--- src/rtl/ucode_loader.sv ---
// Host-link loader for the microcode sequencer: parses LOAD/LOOP byte frames, writes
// 16-bit words into the control ROM, checks the XOR checksum and optionally launches.
module ucode_loader #(
    parameter bit         AUTO_START = 1'b1,
    parameter logic [7:0] HDR_LOAD   = 8'hA5,
    parameter logic [7:0] HDR_LOOP   = 8'h5A
) (
    input  logic        clk,
    input  logic        rst,
    input  logic        in_valid,
    input  logic [7:0]  in_data,
    output logic        in_ready,
    input  logic        abort_i,
    input  logic        seq_ready,
    output logic        rom_we,
    output logic [7:0]  rom_waddr,
    output logic [15:0] rom_wdata,
    output logic        seq_start,
    output logic [7:0]  loop_addr,
    output logic        busy,
    output logic        done,
    output logic [1:0]  err
);

    typedef enum logic [3:0] {
        StIdle, StAddr, StCnt, StDhi, StDlo, StCsum, StLaddr, StLcsum, StLaunch
    } state_t;

    state_t      state_q, state_d;
    logic [7:0]  ptr_q, ptr_d;
    logic [8:0]  cnt_q, cnt_d;
    logic [7:0]  hi_q, hi_d;
    logic [7:0]  xor_q, xor_d;
    logic [7:0]  laddr_q, laddr_d;

    logic        in_ready_q, in_ready_d;
    logic        rom_we_q, rom_we_d;
    logic [7:0]  rom_waddr_q, rom_waddr_d;
    logic [15:0] rom_wdata_q, rom_wdata_d;
    logic        seq_start_q, seq_start_d;
    logic [7:0]  loop_addr_q, loop_addr_d;
    logic        busy_q, busy_d;
    logic        done_q, done_d;
    logic [1:0]  err_q, err_d;

    logic        accept;
    logic [7:0]  xor_nxt;

    assign accept  = in_valid & in_ready_q;
    assign xor_nxt = xor_q ^ in_data;

    always_comb begin
        state_d     = state_q;
        ptr_d       = ptr_q;
        cnt_d       = cnt_q;
        hi_d        = hi_q;
        xor_d       = xor_q;
        laddr_d     = laddr_q;
        rom_we_d    = 1'b0;
        rom_waddr_d = rom_waddr_q;
        rom_wdata_d = rom_wdata_q;
        seq_start_d = 1'b0;
        loop_addr_d = loop_addr_q;
        done_d      = 1'b0;
        err_d       = err_q;

        // Abort wins over any byte accepted in the same cycle.
        if (abort_i && state_q != StIdle) begin
            state_d = StIdle;
            err_d   = 2'b11;
        end else begin
            unique case (state_q)
                StIdle: begin
                    if (accept) begin
                        if (in_data == HDR_LOAD) begin
                            state_d = StAddr;
                            err_d   = 2'b00;
                            xor_d   = 8'h00;
                        end else if (in_data == HDR_LOOP) begin
                            state_d = StLaddr;
                            err_d   = 2'b00;
                            xor_d   = 8'h00;
                        end else begin
                            err_d   = 2'b10;
                        end
                    end
                end
                StAddr: begin
                    if (accept) begin
                        ptr_d   = in_data;
                        xor_d   = xor_nxt;
                        state_d = StCnt;
                    end
                end
                StCnt: begin
                    if (accept) begin
                        cnt_d   = (in_data == 8'h00) ? 9'd256 : {1'b0, in_data};
                        xor_d   = xor_nxt;
                        state_d = StDhi;
                    end
                end
                StDhi: begin
                    if (accept) begin
                        hi_d    = in_data;
                        xor_d   = xor_nxt;
                        state_d = StDlo;
                    end
                end
                StDlo: begin
                    if (accept) begin
                        rom_we_d    = 1'b1;
                        rom_waddr_d = ptr_q;
                        rom_wdata_d = {hi_q, in_data};
                        ptr_d       = ptr_q + 8'd1;
                        cnt_d       = cnt_q - 9'd1;
                        xor_d       = xor_nxt;
                        state_d     = (cnt_q != 9'd1) ? StDhi : StCsum;
                    end
                end
                StCsum: begin
                    if (accept) begin
                        if (xor_nxt == 8'h00) begin
                            done_d  = 1'b1;
                            state_d = AUTO_START ? StLaunch : StIdle;
                        end else begin
                            err_d   = 2'b01;
                            state_d = StIdle;
                        end
                    end
                end
                StLaddr: begin
                    if (accept) begin
                        laddr_d = in_data;
                        xor_d   = xor_nxt;
                        state_d = StLcsum;
                    end
                end
                StLcsum: begin
                    if (accept) begin
                        if (xor_nxt == 8'h00) begin
                            loop_addr_d = laddr_q;
                            done_d      = 1'b1;
                        end else begin
                            err_d       = 2'b01;
                        end
                        state_d = StIdle;
                    end
                end
                StLaunch: begin
                    if (seq_ready) begin
                        seq_start_d = 1'b1;
                        state_d     = StIdle;
                    end
                end
                default: state_d = StIdle;
            endcase
        end

        in_ready_d = (state_d != StLaunch);
        busy_d     = (state_d != StIdle);
    end

    always_ff @(posedge clk or posedge rst) begin
        if (rst) begin
            state_q     <= StIdle;
            ptr_q       <= 8'h00;
            cnt_q       <= 9'd0;
            hi_q        <= 8'h00;
            xor_q       <= 8'h00;
            laddr_q     <= 8'h00;
            in_ready_q  <= 1'b0;
            rom_we_q    <= 1'b0;
            rom_waddr_q <= 8'h00;
            rom_wdata_q <= 16'h0000;
            seq_start_q <= 1'b0;
            loop_addr_q <= 8'h00;
            busy_q      <= 1'b0;
            done_q      <= 1'b0;
            err_q       <= 2'b00;
        end else begin
            state_q     <= state_d;
            ptr_q       <= ptr_d;
            cnt_q       <= cnt_d;
            hi_q        <= hi_d;
            xor_q       <= xor_d;
            laddr_q     <= laddr_d;
            in_ready_q  <= in_ready_d;
            rom_we_q    <= rom_we_d;
            rom_waddr_q <= rom_waddr_d;
            rom_wdata_q <= rom_wdata_d;
            seq_start_q <= seq_start_d;
            loop_addr_q <= loop_addr_d;
            busy_q      <= busy_d;
            done_q      <= done_d;
            err_q       <= err_d;
        end
    end

    assign in_ready  = in_ready_q;
    assign rom_we    = rom_we_q;
    assign rom_waddr = rom_waddr_q;
    assign rom_wdata = rom_wdata_q;
    assign seq_start = seq_start_q;
    assign loop_addr = loop_addr_q;
    assign busy      = busy_q;
    assign done      = done_q;
    assign err       = err_q;

endmodule
--- config.mk ---
export PLATFORM = ihp-sg13g2
export DESIGN_NAME = ucode_loader
export DESIGN_NICKNAME = d
export VERILOG_FILES = /design/src/rtl/ucode_loader.sv
export SDC_FILE = /design/constraint.sdc
export NUM_CORES = 1
export LEC_CHECK = 0
export BUFFER_PORTS_ARGS = -buffer_cell sg13g2_buf_2
export CAP_MARGIN = 15
export CORE_ASPECT_RATIO = 0.75
export CORE_MARGIN = 22
export CORE_UTILIZATION = 35
export CTS_BUF_LIST = sg13g2_buf_4 sg13g2_buf_8
export DETAILED_ROUTE_END_ITERATION = 10
export GPL_TIMING_DRIVEN = 0
export PLACE_DENSITY = 0.51
export SLEW_MARGIN = 10
export SYNTH_ARGS = -nofsm -noshare
export SYNTH_HDL_FRONTEND = slang
export SYNTH_SLANG_ARGS = --single-unit
--- constraint.sdc ---
create_clock -name clk -period 3.48 [get_ports clk]
set_input_delay 0.696 -clock clk [delete_from_list [all_inputs] [get_ports clk]]
set_output_delay 0.696 -clock clk [all_outputs]
set_load 0.02 [all_outputs]
--- ihp-sg13g2_excerpts/config.mk ---
# Excerpt of ihp-sg13g2/config.mk
# The design's config.mk overrides what is set with ?=.
export DONT_USE_CELLS += \
sg13g2_lgcp_1 \
sg13g2_sighold \
sg13g2_slgcp_1 \
sg13g2_dfrbp_2
export CORE_MARGIN ?= 17.5
export PLACE_DENSITY ?= 0.65
export MIN_ROUTING_LAYER    ?= Metal2
export MAX_ROUTING_LAYER    ?= Metal5
--- ihp-sg13g2_excerpts/tech.lef ---
# Excerpt of ihp-sg13g2/lef/sg13g2_tech.lef
LAYER Metal2
  TYPE ROUTING ;
  DIRECTION VERTICAL ;
  PITCH 0.48 ;
  WIDTH 0.20 ;
END Metal2
LAYER Metal3
  TYPE ROUTING ;
  DIRECTION HORIZONTAL ;
  PITCH 0.42 ;
  WIDTH 0.20 ;
END Metal3
LAYER Metal4
  TYPE ROUTING ;
  DIRECTION VERTICAL ;
  PITCH 0.48 ;
  WIDTH 0.20 ;
END Metal4
LAYER Metal5
  TYPE ROUTING ;
  DIRECTION HORIZONTAL ;
  PITCH 0.42 ;
  WIDTH 0.20 ;
END Metal5
# Excerpt of ihp-sg13g2/lef/sg13g2_stdcell.lef
SITE CoreSite
  CLASS CORE ;
  SIZE 0.48 BY 3.78 ;
END CoreSite
--- ihp-sg13g2_excerpts/setRC.tcl ---
# Excerpt of ihp-sg13g2/setRC.tcl
# kohm/um and pF/um, for estimates until the routed wires are extracted.
set_layer_rc -layer Metal2 -resistance 2.53519E-03 -capacitance 1.69121E-04
set_layer_rc -layer Metal3 -resistance 1.54329E-03 -capacitance 1.82832E-04
set_layer_rc -layer Metal4 -resistance 6.31424E-04 -capacitance 1.66454E-04
set_layer_rc -layer Metal5 -resistance 6.84051E-04 -capacitance 8.57431E-05
set_wire_rc -signal -resistance 2.07259E-03 -capacitance 1.73072E-04
set_wire_rc -clock -resistance 2.48603E-03 -capacitance 1.44812E-04
--- ihp-sg13g2_excerpts/cells.lib ---
/* Excerpt of the cell library that the flow read, with its values unchanged. It holds, for a
   selection of cell families, the type with the most instances after synthesis (run 1). Some cells
   of the worst setup path after layout (run 1) are included. Delay tables are given for some arcs
   of that path, cut to the rows and columns near its slews and loads. Where several tables fit an
   arc's edges, the slowest sets its delay; tables that set no delay on this path are left out.
   Everything else is left out. */
/* ihp-sg13g2/lib/sg13g2_stdcell_typ_1p20V_25C.lib */
library (sg13g2_stdcell_typ_1p20V_25C) {
  delay_model : table_lookup;
  capacitive_load_unit (1,pf);
  leakage_power_unit : "1pW";
  time_unit : "1ns";
  voltage_unit : "1V";
  nom_temperature : 25;
  nom_voltage : 1.2;
  operating_conditions (sg13g2_stdcell_typ_1p20V_25C) {
    process : 1;
    temperature : 25;
    voltage : 1.2;
  }
  lu_table_template (TIMING_DELAY_7x7ds1) {
    variable_1 : input_net_transition;
    variable_2 : total_output_net_capacitance;
  }
  cell (sg13g2_buf_1) {
    area : 7.2576;
    cell_leakage_power : 110.317;
    pin (X) {
      direction : "output";
      function : "A";
      timing () {
        related_pin : "A";
        timing_sense : positive_unate;
        timing_type : combinational;
        cell_fall (TIMING_DELAY_7x7ds1) {
          index_1 ("0.0186, 0.0966");
          index_2 ("0.039, 0.0648");
          values ( \
            "0.142774, 0.200168", \
            "0.177085, 0.234525" \
          );
        }
      }
    }
    pin (A) {
      direction : "input";
      capacitance : 0.00226339;
    }
  }
  cell (sg13g2_dfrbpq_1) {
    area : 48.9888;
    cell_leakage_power : 510.516;
    pin (Q) {
      direction : "output";
      function : "IQ";
    }
    pin (CLK) {
      direction : "input";
      capacitance : 0.00276968;
    }
    pin (D) {
      direction : "input";
      capacitance : 0.00141962;
    }
    pin (RESET_B) {
      direction : "input";
      capacitance : 0.00508666;
    }
    ff (IQ,IQN) {
      clear : "RESET_B'";
      clocked_on : "CLK";
      next_state : "D";
    }
  }
  cell (sg13g2_mux2_1) {
    area : 18.144;
    cell_leakage_power : 246.339;
    pin (X) {
      direction : "output";
      function : "(!S*A0)+(S*A1)";
      timing () {
        related_pin : "S";
        timing_sense : negative_unate;
        timing_type : combinational;
        when : "(A0 * !A1)";
        cell_rise (TIMING_DELAY_7x7ds1) {
          index_1 ("0.174, 0.3294");
          index_2 ("0.001, 0.0234");
          values ( \
            "0.169573, 0.238893", \
            "0.198968, 0.268352" \
          );
        }
      }
    }
    pin (A0) {
      direction : "input";
      capacitance : 0.00278055;
    }
    pin (A1) {
      direction : "input";
      capacitance : 0.00288461;
    }
    pin (S) {
      direction : "input";
      capacitance : 0.00505031;
    }
  }
  cell (sg13g2_nand3_1) {
    area : 9.072;
    pin (Y) {
      direction : "output";
      function : "!(A*B*C)";
      timing () {
        related_pin : "A";
        timing_sense : negative_unate;
        timing_type : combinational;
        cell_fall (TIMING_DELAY_7x7ds1) {
          index_1 ("0.174, 0.3294");
          index_2 ("0.001, 0.0234");
          values ( \
            "0.0856332, 0.252329", \
            "0.108146, 0.311207" \
          );
        }
      }
    }
    pin (A) {
      direction : "input";
      capacitance : 0.00287977;
    }
    pin (B) {
      direction : "input";
      capacitance : 0.00300949;
    }
    pin (C) {
      direction : "input";
      capacitance : 0.00297917;
    }
  }
  cell (sg13g2_nor4_1) {
    area : 10.8864;
    pin (Y) {
      direction : "output";
      function : "!(A+B+C+D)";
      timing () {
        related_pin : "B";
        timing_sense : negative_unate;
        timing_type : combinational;
        cell_rise (TIMING_DELAY_7x7ds1) {
          index_1 ("0.0186, 0.0966");
          index_2 ("0.001, 0.0234, 0.039");
          values ( \
            "0.110973, 0.377816, 0.561058", \
            "0.136035, 0.404107, 0.587948" \
          );
        }
      }
    }
    pin (A) {
      direction : "input";
      capacitance : 0.00298675;
    }
    pin (B) {
      direction : "input";
      capacitance : 0.003003;
    }
    pin (C) {
      direction : "input";
      capacitance : 0.00297233;
    }
    pin (D) {
      direction : "input";
      capacitance : 0.00283259;
    }
  }
  cell (sg13g2_o21ai_1) {
    area : 9.072;
    cell_leakage_power : 126.64;
    pin (Y) {
      direction : "output";
      function : "!((A1+A2)*B1)";
    }
    pin (A1) {
      direction : "input";
      capacitance : 0.00337155;
    }
    pin (A2) {
      direction : "input";
      capacitance : 0.0033406;
    }
    pin (B1) {
      direction : "input";
      capacitance : 0.00320963;
    }
  }
  cell (sg13g2_or3_1) {
    area : 12.7008;
    pin (X) {
      direction : "output";
      function : "(A+B+C)";
      timing () {
        related_pin : "C";
        timing_sense : positive_unate;
        timing_type : combinational;
        cell_fall (TIMING_DELAY_7x7ds1) {
          index_1 ("0.0186, 0.0966, 0.174");
          index_2 ("0.001, 0.0234");
          values ( \
            "0.11264, 0.18736", \
            "0.141305, 0.216676", \
            "0.164365, 0.241043" \
          );
        }
      }
    }
    pin (A) {
      direction : "input";
      capacitance : 0.00259423;
    }
    pin (B) {
      direction : "input";
      capacitance : 0.00252763;
    }
    pin (C) {
      direction : "input";
      capacitance : 0.00240308;
    }
  }
  cell (sg13g2_xor2_1) {
    area : 14.5152;
    pin (X) {
      direction : "output";
      function : "(A^B)";
      timing () {
        related_pin : "A";
        timing_sense : non_unate;
        timing_type : combinational;
        cell_fall (TIMING_DELAY_7x7ds1) {
          index_1 ("0.0966, 0.174, 0.3294, 0.6408");
          index_2 ("0.001, 0.0234");
          values ( \
            "0.0733045, 0.176361", \
            "0.0923282, 0.208669", \
            "0.118799, 0.262004", \
            "0.154681, 0.345618" \
          );
        }
      }
    }
    pin (A) {
      direction : "input";
      capacitance : 0.00574527;
    }
    pin (B) {
      direction : "input";
      capacitance : 0.00513561;
    }
  }
}
==> Cells and area after synthesis (run 1), for the excerpt's cell types <==
{ "synth_cell_usage": {"columns": ["cell_type", "count", "area_um2"], "rows": [
  ["dfrbpq_1", 84, 4115.1],
  ["o21ai_1", 48, 435.5],
  ["mux2_1", 46, 834.6],
  ["buf_1", 22, 159.7],
  ["nand3_1", 14, 127.0],
  ["xor2_1", 8, 116.1],
  ["nor4_1", 6, 65.3],
  ["or3_1", 4, 50.8],
  ["types not in the excerpt (24)", 154, 1494.6],
  ["all cells", 386, 7398.7]
]} }

==> Slew, load and delay along the final worst setup path (run 1) <==
Loads are pin plus wire capacitance. Wire resistance can move a delay away from a plain table lookup.
{ "layout_path_start": {"kind": "input to register", "port_arrival_ns": 0.6960} }
{ "layout_path_arcs": {"columns": ["cell_type", "pins", "edges", "wire_delay_in_ns", "in_slew_ns", "fanout", "load_pF", "cell_delay_ns", "out_arrival_ns"], "rows": [
  ["buf_1", "A to X", "rise to rise", 0.0000, 0.0001, 3, 0.0208, 0.0993, 0.7953],
  ["buf_1", "A to X", "rise to rise", 0.0005, 0.0916, 8, 0.0596, 0.2467, 1.0424],
  ["xor2_1", "A to X", "rise to fall", 0.0027, 0.2470, 1, 0.0046, 0.1257, 1.1709],
  ["nor4_1", "B to Y", "fall to rise", 0.0000, 0.0733, 2, 0.0093, 0.2276, 1.3985],
  ["nand3_1", "A to Y", "rise to fall", 0.0001, 0.2100, 2, 0.0114, 0.1717, 1.5703],
  ["or3_1", "C to X", "fall to fall", 0.0001, 0.1403, 1, 0.0072, 0.1755, 1.7460],
  ["buf_1", "A to X", "fall to fall", 0.0001, 0.0469, 8, 0.0601, 0.2004, 1.9465],
  ["mux2_1", "S to X", "fall to rise", 0.0022, 0.1902, 1, 0.0040, 0.1820, 2.1307]
]} }
{ "layout_capture": {"arrival_time_ns": 2.1308, "t_required_ns": 3.5960, "slack_ns": 1.4652} }

==> results by group, run 1 <==
Outcome
  • Status: finished, violations left
  • Failing checks: max-fanout violations

Detailed routing
  • First-iteration detailed-routing DRC count: 135
  • Antenna-violating nets left: 0
  • Metal3 Wirelength: 7.66 mm
  • Metal4 wirelength from detailed routing: 412 um
  • Metal2 wire length: 7.84 mm
  • DRC: 0
  • DRT Pass-1 Iters: 4
  • Via density per instance: 6.58
  • Vias: 3265
  • Routed WL: 15.9 mm
  • Routed wire per std cell: 32.1 um
  • Highest Signal Layer: Metal5

Placement
  • Cell Area, Placed: 0.00806 mm^2
  • Gpl congestion: 0.520
  • Place WS: 1.21 ns
  • # port buffers: 42
  • DP Wirelength: 12.0 mm
  • Placed cells: 467

Timing
  • Clock Skews: 0.00586 ns
  • Max frequency: 496 MHz
  • Tmin final: 2.01 ns
  • Slew @ Worst Pin: 0.612 ns
  • Final setup violation count: 0
  • RSZ-0062 raised after global routing: no
  • Relative slew margins: 75.6%
  • Period Utilization, post-route: 57.9%
  • Max-fanout violation count: 1
  • Fin. max-slew vios: 0
  • Final hold vios: 0
  • Final WS setup: 1.47 ns
  • Setup TNS: 0 ns

CTS
  • Setup Buffers After CTS: 0
  • Worst skew pair latency: 0.23 ns
  • TritonCTS clock tree: done
  • CTS max path bufs: 2
  • Root Driver: buf_8
  • # resized after CTS: 0
  • Total CTS buffers: 17
  • Hold_buf cts: 0
  • Clk sinks: 84
  • H-tree levels: 4
  • Reg clk slew, reported paths: 0.03 ns

Global route
  • Vias in the first global route: 3370
  • First-pass GRT wire length: 23.9 mm
  • Overall Global Routing Usage: 6.07%
  • Antenna violations before repair: 0
  • Grt total ovfl: 0
  • Pin count of the biggest net entering global routing: 17

Floorplan
  • Die ar.: 0.0360 mm^2
  • Ports: 52
  • Starting Density: 35.4%
  • Num rows: 33
  • CORE AREA: 0.0209 mm^2
  • Die height: 170 um
  • Die Wd: 212 um
  • Tapcell Cnt: 0

Layout
  • Ratio of cells with drive above 1 in the final layout: 13.9%
  • # diodes: 0
  • Layout net count: 499
  • Core Util, Final: 40.8%
  • Final Non-Filler Cells: 496
  • Area grow syn2layout: 15.3%
  • Design area: 0.00853 mm^2

Power
  • Leakage power: 819 nW
  • Peak VDD IR: 0.00262 V
  • PwrDens: 367 mW/mm^2

Logic synthesis
  • Mapped Nets: 399
  • Yosys warns: 1
  • Biggest area consumer among synthesized cells: dfrbpq_1
  • Combinational family with the most area after synthesis: simple AND/OR/NAND/NOR gates
  • Post-synthesis simple-gate area fraction: 15.5%
  • XOR/XNOR share of the synthesized area: 2.16%
  • Area contributors post-synth: dfrbpq_1 56%, mux2_1 11%, o21ai_1 5.9%, buf_1 2.2%, a21oi_1 1.7%
  • Post-synthesis compound-gate area fraction: 10.7%
  • Register area share after synthesis: 55.6%
  • Synthesized flop and latch total: 84
  • Yosys top cell area share: 55.6%
  • Syn avg cell area: 19.2 um^2
  • Post-synth cell types: 32
  • Mapped cell area: 0.00740 mm^2
  • Cells after Synth: 386
  • Post-synthesis mux area share: 11.3%

Worst setup path
  • Worst EP arrival: 2.13 ns
  • Crit start category: primary input
  • Worst Path Required: 3.60 ns
  • Critical Path Sink Type: flip-flop
  • Setup CP Type: in -> reg
  • Critical-path maximum fanout: 8

Run
  • Max cap viols: 0

Hold path
  • HP Class: reg -> reg
cell families after synthesis:
kind of cell,count (synthesis)
xor gates and xnor gates,11
DFF,84
AOI/OAI and AO/OA,81
muxes,46
buffers and inverters,46
and+or+nand+nor,118
through the flow:
stage / hold WS [ns] / total power [mW]
after floorplan: 0.268 / 2.27
after global placement: 0.272 / 2.47
after detailed placement: 0.278 / 2.51
after CTS: 0.287 / 3.15
after global routing: 0.306 / 3.26
final: 0.287 / 3.13
routing by layer:
| layer | up-vias | track usage, % |
|---|---|---|
| Metal1 | 1644 | - |
| Metal2 | 1535 | 13.8 |
| Metal3 | 81 | 10.7 |
| Metal4 | 5 | 0.126 |
| Metal5 | - | 0 |
worst max-delay path, stage by stage:
cell	delay [ns]
buf_1	0.10
buf_1	0.25
xor2_1	0.13
nor4_1	0.23
nand3_1	0.17
or3_1	0.18
buf_1	0.20
mux2_1	0.18
layout by cell type (no fill, tap or decap), types with 11 or more instances in the layout:
| master | instances |
|---|---|
| nand2b_1 | 12 |
| a22oi_1 | 11 |
| o21ai_1 | 48 |
| buf_1 | 61 |
| inv_1 | 31 |
| buf_2 | 43 |
| a21oi_1 | 14 |
| dfrbpq_1 | 84 |
| buf_8 | 19 |
| nand2_1 | 16 |
| nor2_1 | 17 |
| mux2_1 | 46 |
| nand3_1 | 14 |
area by class of cell:
| type | count | area (um^2) |
|---|---|---|
| sequential | 84 | 4120 |
| buffer | 27 | 245 |
| timing repair buffer | 81 | 664 |
| clock inverter | 12 | 65.3 |
| multi-input combinational | 256 | 2940 |
| inverter | 19 | 103 |
| clock buffer | 17 | 401 |
| fill | 1267 | 12400 |
registers in the layout (all words and copies together) (netlist names):
name,cells
rom_wdata,16
cnt_q,9
hi_q,8
laddr_q,8
loop_addr,8
ptr_q,8
rom_waddr,8
xor_q,8
state_q,4
err,2
busy,1
done,1
in_ready,1
rom_we,1
seq_start,1
final timing paths:
kind                                    from           end  slack [ns]  cells after the start
worst min register to register  rom_waddr[2]  rom_waddr[2]        0.29                      2
min in group asynchronous                rst     seq_start        1.03                      4
worst max-delay path              in_data[4]  loop_addr[2]        1.47                      8
worst max register to register    state_q[3]      ptr_q[1]        1.52                     10
max in group asynchronous                rst    laddr_q[1]        1.95                      6
worst min-delay path            rom_waddr[2]  rom_waddr[2]        0.29                      2
report_power, final:
part,internal (mW),switching [mW]
registers,1.70,0.125
clock network,0.366,0.272
logic,0.291,0.375
synthesized netlist by cell type:
cell	number
dfrbpq_1	84
o21ai_1	48
mux2_1	46
buf_1	22
inv_1	19
nor2_1	17
nand2_1	16
a21oi_1	14
nand3_1	14
nand2b_1	12
a22oi_1	11
nand4_1	8
nor3_1	8
or2_1	8
xor2_1	8
and2_1	6
nor4_1	6
nand3b_1	5
a21o_1	4
or3_1	4
and3_1	3
and4_1	3
nor4_2	3
or4_1	3
xnor2_1	3
a221oi_1	2
buf_4	2
buf_8	2
nor2b_1	2
a21o_2	1
a21oi_2	1
buf_2	1
(Power assumes the default switching activity.)
==> run 2, diff against run 1 <==
--- a/config.mk
+++ b/config.mk
@@ -5,6 +5,7 @@
 export SDC_FILE = /design/constraint.sdc
 export NUM_CORES = 1
 export LEC_CHECK = 0
+export ABC_AREA = 1
 export BUFFER_PORTS_ARGS = -buffer_cell sg13g2_buf_2
 export CAP_MARGIN = 15
 export CORE_ASPECT_RATIO = 0.75
@@ -13,7 +14,7 @@
 export CTS_BUF_LIST = sg13g2_buf_4 sg13g2_buf_8
 export DETAILED_ROUTE_END_ITERATION = 10
 export GPL_TIMING_DRIVEN = 0
-export PLACE_DENSITY = 0.51
+export PLACE_DENSITY = 0.54
 export SLEW_MARGIN = 10
 export SYNTH_ARGS = -nofsm -noshare
 export SYNTH_HDL_FRONTEND = slang
==> constraint.sdc (replaced) <==
create_clock -name clk -period 1.77 [get_ports clk]
set_input_delay 0.354 -clock clk [delete_from_list [all_inputs] [get_ports clk]]
set_output_delay 0.354 -clock clk [all_outputs]
set_load 0.02 [all_outputs]
==> run 2 against run 1 <==
  * The flow still finishes with violations (max-fanout violations)
  * Power increased by 100%
  * First-iteration DRC count decreased by 3.0%
  * Hold slack got worse by 0.00063 ns
  * Count of clock-buffer cells in the layout unchanged
  * Routed wire length decreased by 6.9%
  * Synthesized area decreased by 2.3%
  * Final cell count increased by 14%
==> results by group, run 2 <==
Outcome
  • Status: finished, violations left
  • Failing checks: max-fanout violations

Worst setup path
  • Worst r2r path cells: 11
  • Crit path from: state_q[0]
  • R2r setup slk: 0.15 ns
  • Terminus of the critical flop-to-flop path: xor_q[7]
  • Critical Path Sink Type: flip-flop
  • Setup CP Type: reg -> reg
  • Worst EP arrival: 1.71 ns
  • Crit start category: flip-flop
  • Worst Path Required: 1.87 ns
  • RR Startpoint: state_q[0]
  • CP Capture Point: xor_q[7]
  • Critical-path maximum fanout: 8

Timing
  • Relative slew margins: 90.0%
  • Setup TNS: 0 ns
  • RSZ-0062 raised after global routing: no
  • Max frequency: 619 MHz
  • Tmin final: 1.62 ns
  • Final setup violation count: 0
  • Fin. max-slew vios: 0
  • Slew @ Worst Pin: 0.250 ns
  • Period Utilization, post-route: 91.3%
  • Final hold vios: 0
  • Max-fanout violation count: 1
  • Final worst hold slack: 0.286 ns
  • Clock Skews: 0.00361 ns

Placement
  • DP Wirelength: 11.3 mm
  • # port buffers: 51
  • Gpl congestion: 0.519

CTS
  • Root Driver: buf_8
  • Total CTS buffers: 17
  • H-tree levels: 4
  • CTS max path bufs: 2
  • TritonCTS clock tree: done
  • Reg clk slew, reported paths: 0.03 ns
  • Clk sinks: 84
  • Setup Buffers After CTS: 0
  • # resized after CTS: 0
  • Worst skew pair latency: 0.23 ns
  • Hold_buf cts: 0

Floorplan
  • Die Wd: 210 um
  • Die height: 168 um
  • CORE AREA: 0.0200 mm^2
  • Num rows: 32
  • Tapcell Cnt: 0
  • Starting Density: 36.1%
  • Die ar.: 0.0354 mm^2
  • Ports: 52

Run
  • Max cap viols: 0

Layout
  • Most frequent cells in the layout: 97 x nand2_1, 84 x dfrbpq_1, 73 x o21ai_1
  • Layout net count: 568
  • # diodes: 0
  • Largest register FFs: 16
  • Area grow syn2layout: 15.8%
  • Ratio of cells with drive above 1 in the final layout: 15.2%
  • Commonest non-fill, non-tap cell in the layout: nand2_1

Detailed routing
  • Routed wire per std cell: 26.3 um
  • Metal2 wire length: 7.13 mm
  • Metal3 Wirelength: 7.49 mm
  • First-iteration detailed-routing DRC count: 131
  • Antenna-violating nets left: 0
  • Vias: 3322
  • Metal4 wirelength from detailed routing: 217 um
  • DRC: 0
  • Routed WL: 14.8 mm
  • Via density per instance: 5.88
  • DRT Pass-1 Iters: 4

Logic synthesis
  • Synth top cells by count: 97 x nand2_1, 84 x dfrbpq_1, 73 x o21ai_1
  • Ys flop type: dfrbpq_1
  • Yosys warns: 1
  • Mapped cell area: 0.00723 mm^2
  • Mapped Nets: 469
  • Top-count cell post-synth: nand2_1
  • Synthesized flop and latch total: 84
  • Post-synth cell types: 29
  • Biggest area consumer among synthesized cells: dfrbpq_1
  • Yosys top cell area share: 56.9%
  • Area contributors post-synth: dfrbpq_1 57%, nand2_1 9.7%, o21ai_1 9.2%, inv_1 4.5%, nor2_1 3.1%
  • Syn avg cell area: 15.9 um^2
  • Register area share after synthesis: 56.9%
  • Cells after Synth: 456

Power
  • PwrDens: 759 mW/mm^2
  • Leakage power: 765 nW
  • Total power: 6.35 mW
  • Peak VDD IR: 0.0162 V

Global route
  • First-pass GRT wire length: 23.0 mm
  • Vias in the first global route: 3446
  • Pin count of the biggest net entering global routing: 17
  • Grt total ovfl: 0
  • Overall Global Routing Usage: 5.74%
  • Antenna violations before repair: 0

Hold path
  • HP Class: reg -> reg
-- run 2: per-layer routing --
metal | part of all wire (%) | vias to the layer above | GRT usage, %
Metal1 | - | 1760 | -
Metal2 | 48 | 1520 | 12.4
Metal3 | 50 | 40 | 10.7
Metal4 | 1.5 | 2 | 0
Metal5 | 0.088 | - | 0
-- run 2: critical path, stage by stage (launching register included) --
cell and delay (ns):
dfrbpq_1 0.23, nor2_2 0.10, inv_2 0.05, nor2_2 0.12, nor2_2 0.09, nor2_2 0.14
nand3_1 0.15, nor2b_2 0.17, buf_2 0.13, buf_1 0.16, nand3_1 0.10, o21ai_1 0.05
-- run 2: report_power, final --
group,switching [mW],internal (mW)
registers,0.247,3.46
clock network,0.510,0.719
logic,0.865,0.553
total,1.62,4.73
-- run 2: worst min-delay path by stage --
stage | startpoint | to | slack [ns] | cells after the start
after CTS | seq_ready | seq_start | 0.29 | 2
after detailed placement | hi_q[6] | hi_q[6] | 0.28 | 2
after global routing | seq_ready | seq_start | 0.28 | 2
after global placement | hi_q[7] | hi_q[7] | 0.28 | 2
after floorplan | hi_q[0] | hi_q[0] | 0.27 | 2
final | rom_wdata[2] | rom_wdata[2] | 0.29 | 2
-- run 2: logic make-up (layout without fill, tap and decap cells) --
group	after synthesis	count (layout)	share of synthesized area (%)
XOR/XNOR	8	8	1.61
buffers and inverters	74	183	6.25
multiplexers	9	9	2.26
AO/OA/AOI/OAI	93	93	11.9
flip-flops	84	84	56.9
AND/OR/NAND/NOR	188	188	21.1
-- run 2: final cells by class --
cell class                 instances  area [um^2]
multi-input combinational        298         2660
clock buffer                      17          401
sequential                        84         4120
fill                            1255        11700
timing repair buffer              80          675
inverter                          62          347
clock inverter                    12         65.3
buffer                            12          107
-- run 2: stage by stage --
stage	cells	instance area (um^2)	worst slack, ns	utilization [%]
after CTS	562	8350	0.0306	41.7
after global routing	565	8370	0.00616	41.8
after floorplan	456	7230	0.443	-
after global placement	507	7690	0.0647	38.4
after detailed placement	533	7880	-0.130	39.4
final	565	8370	0.154	41.8
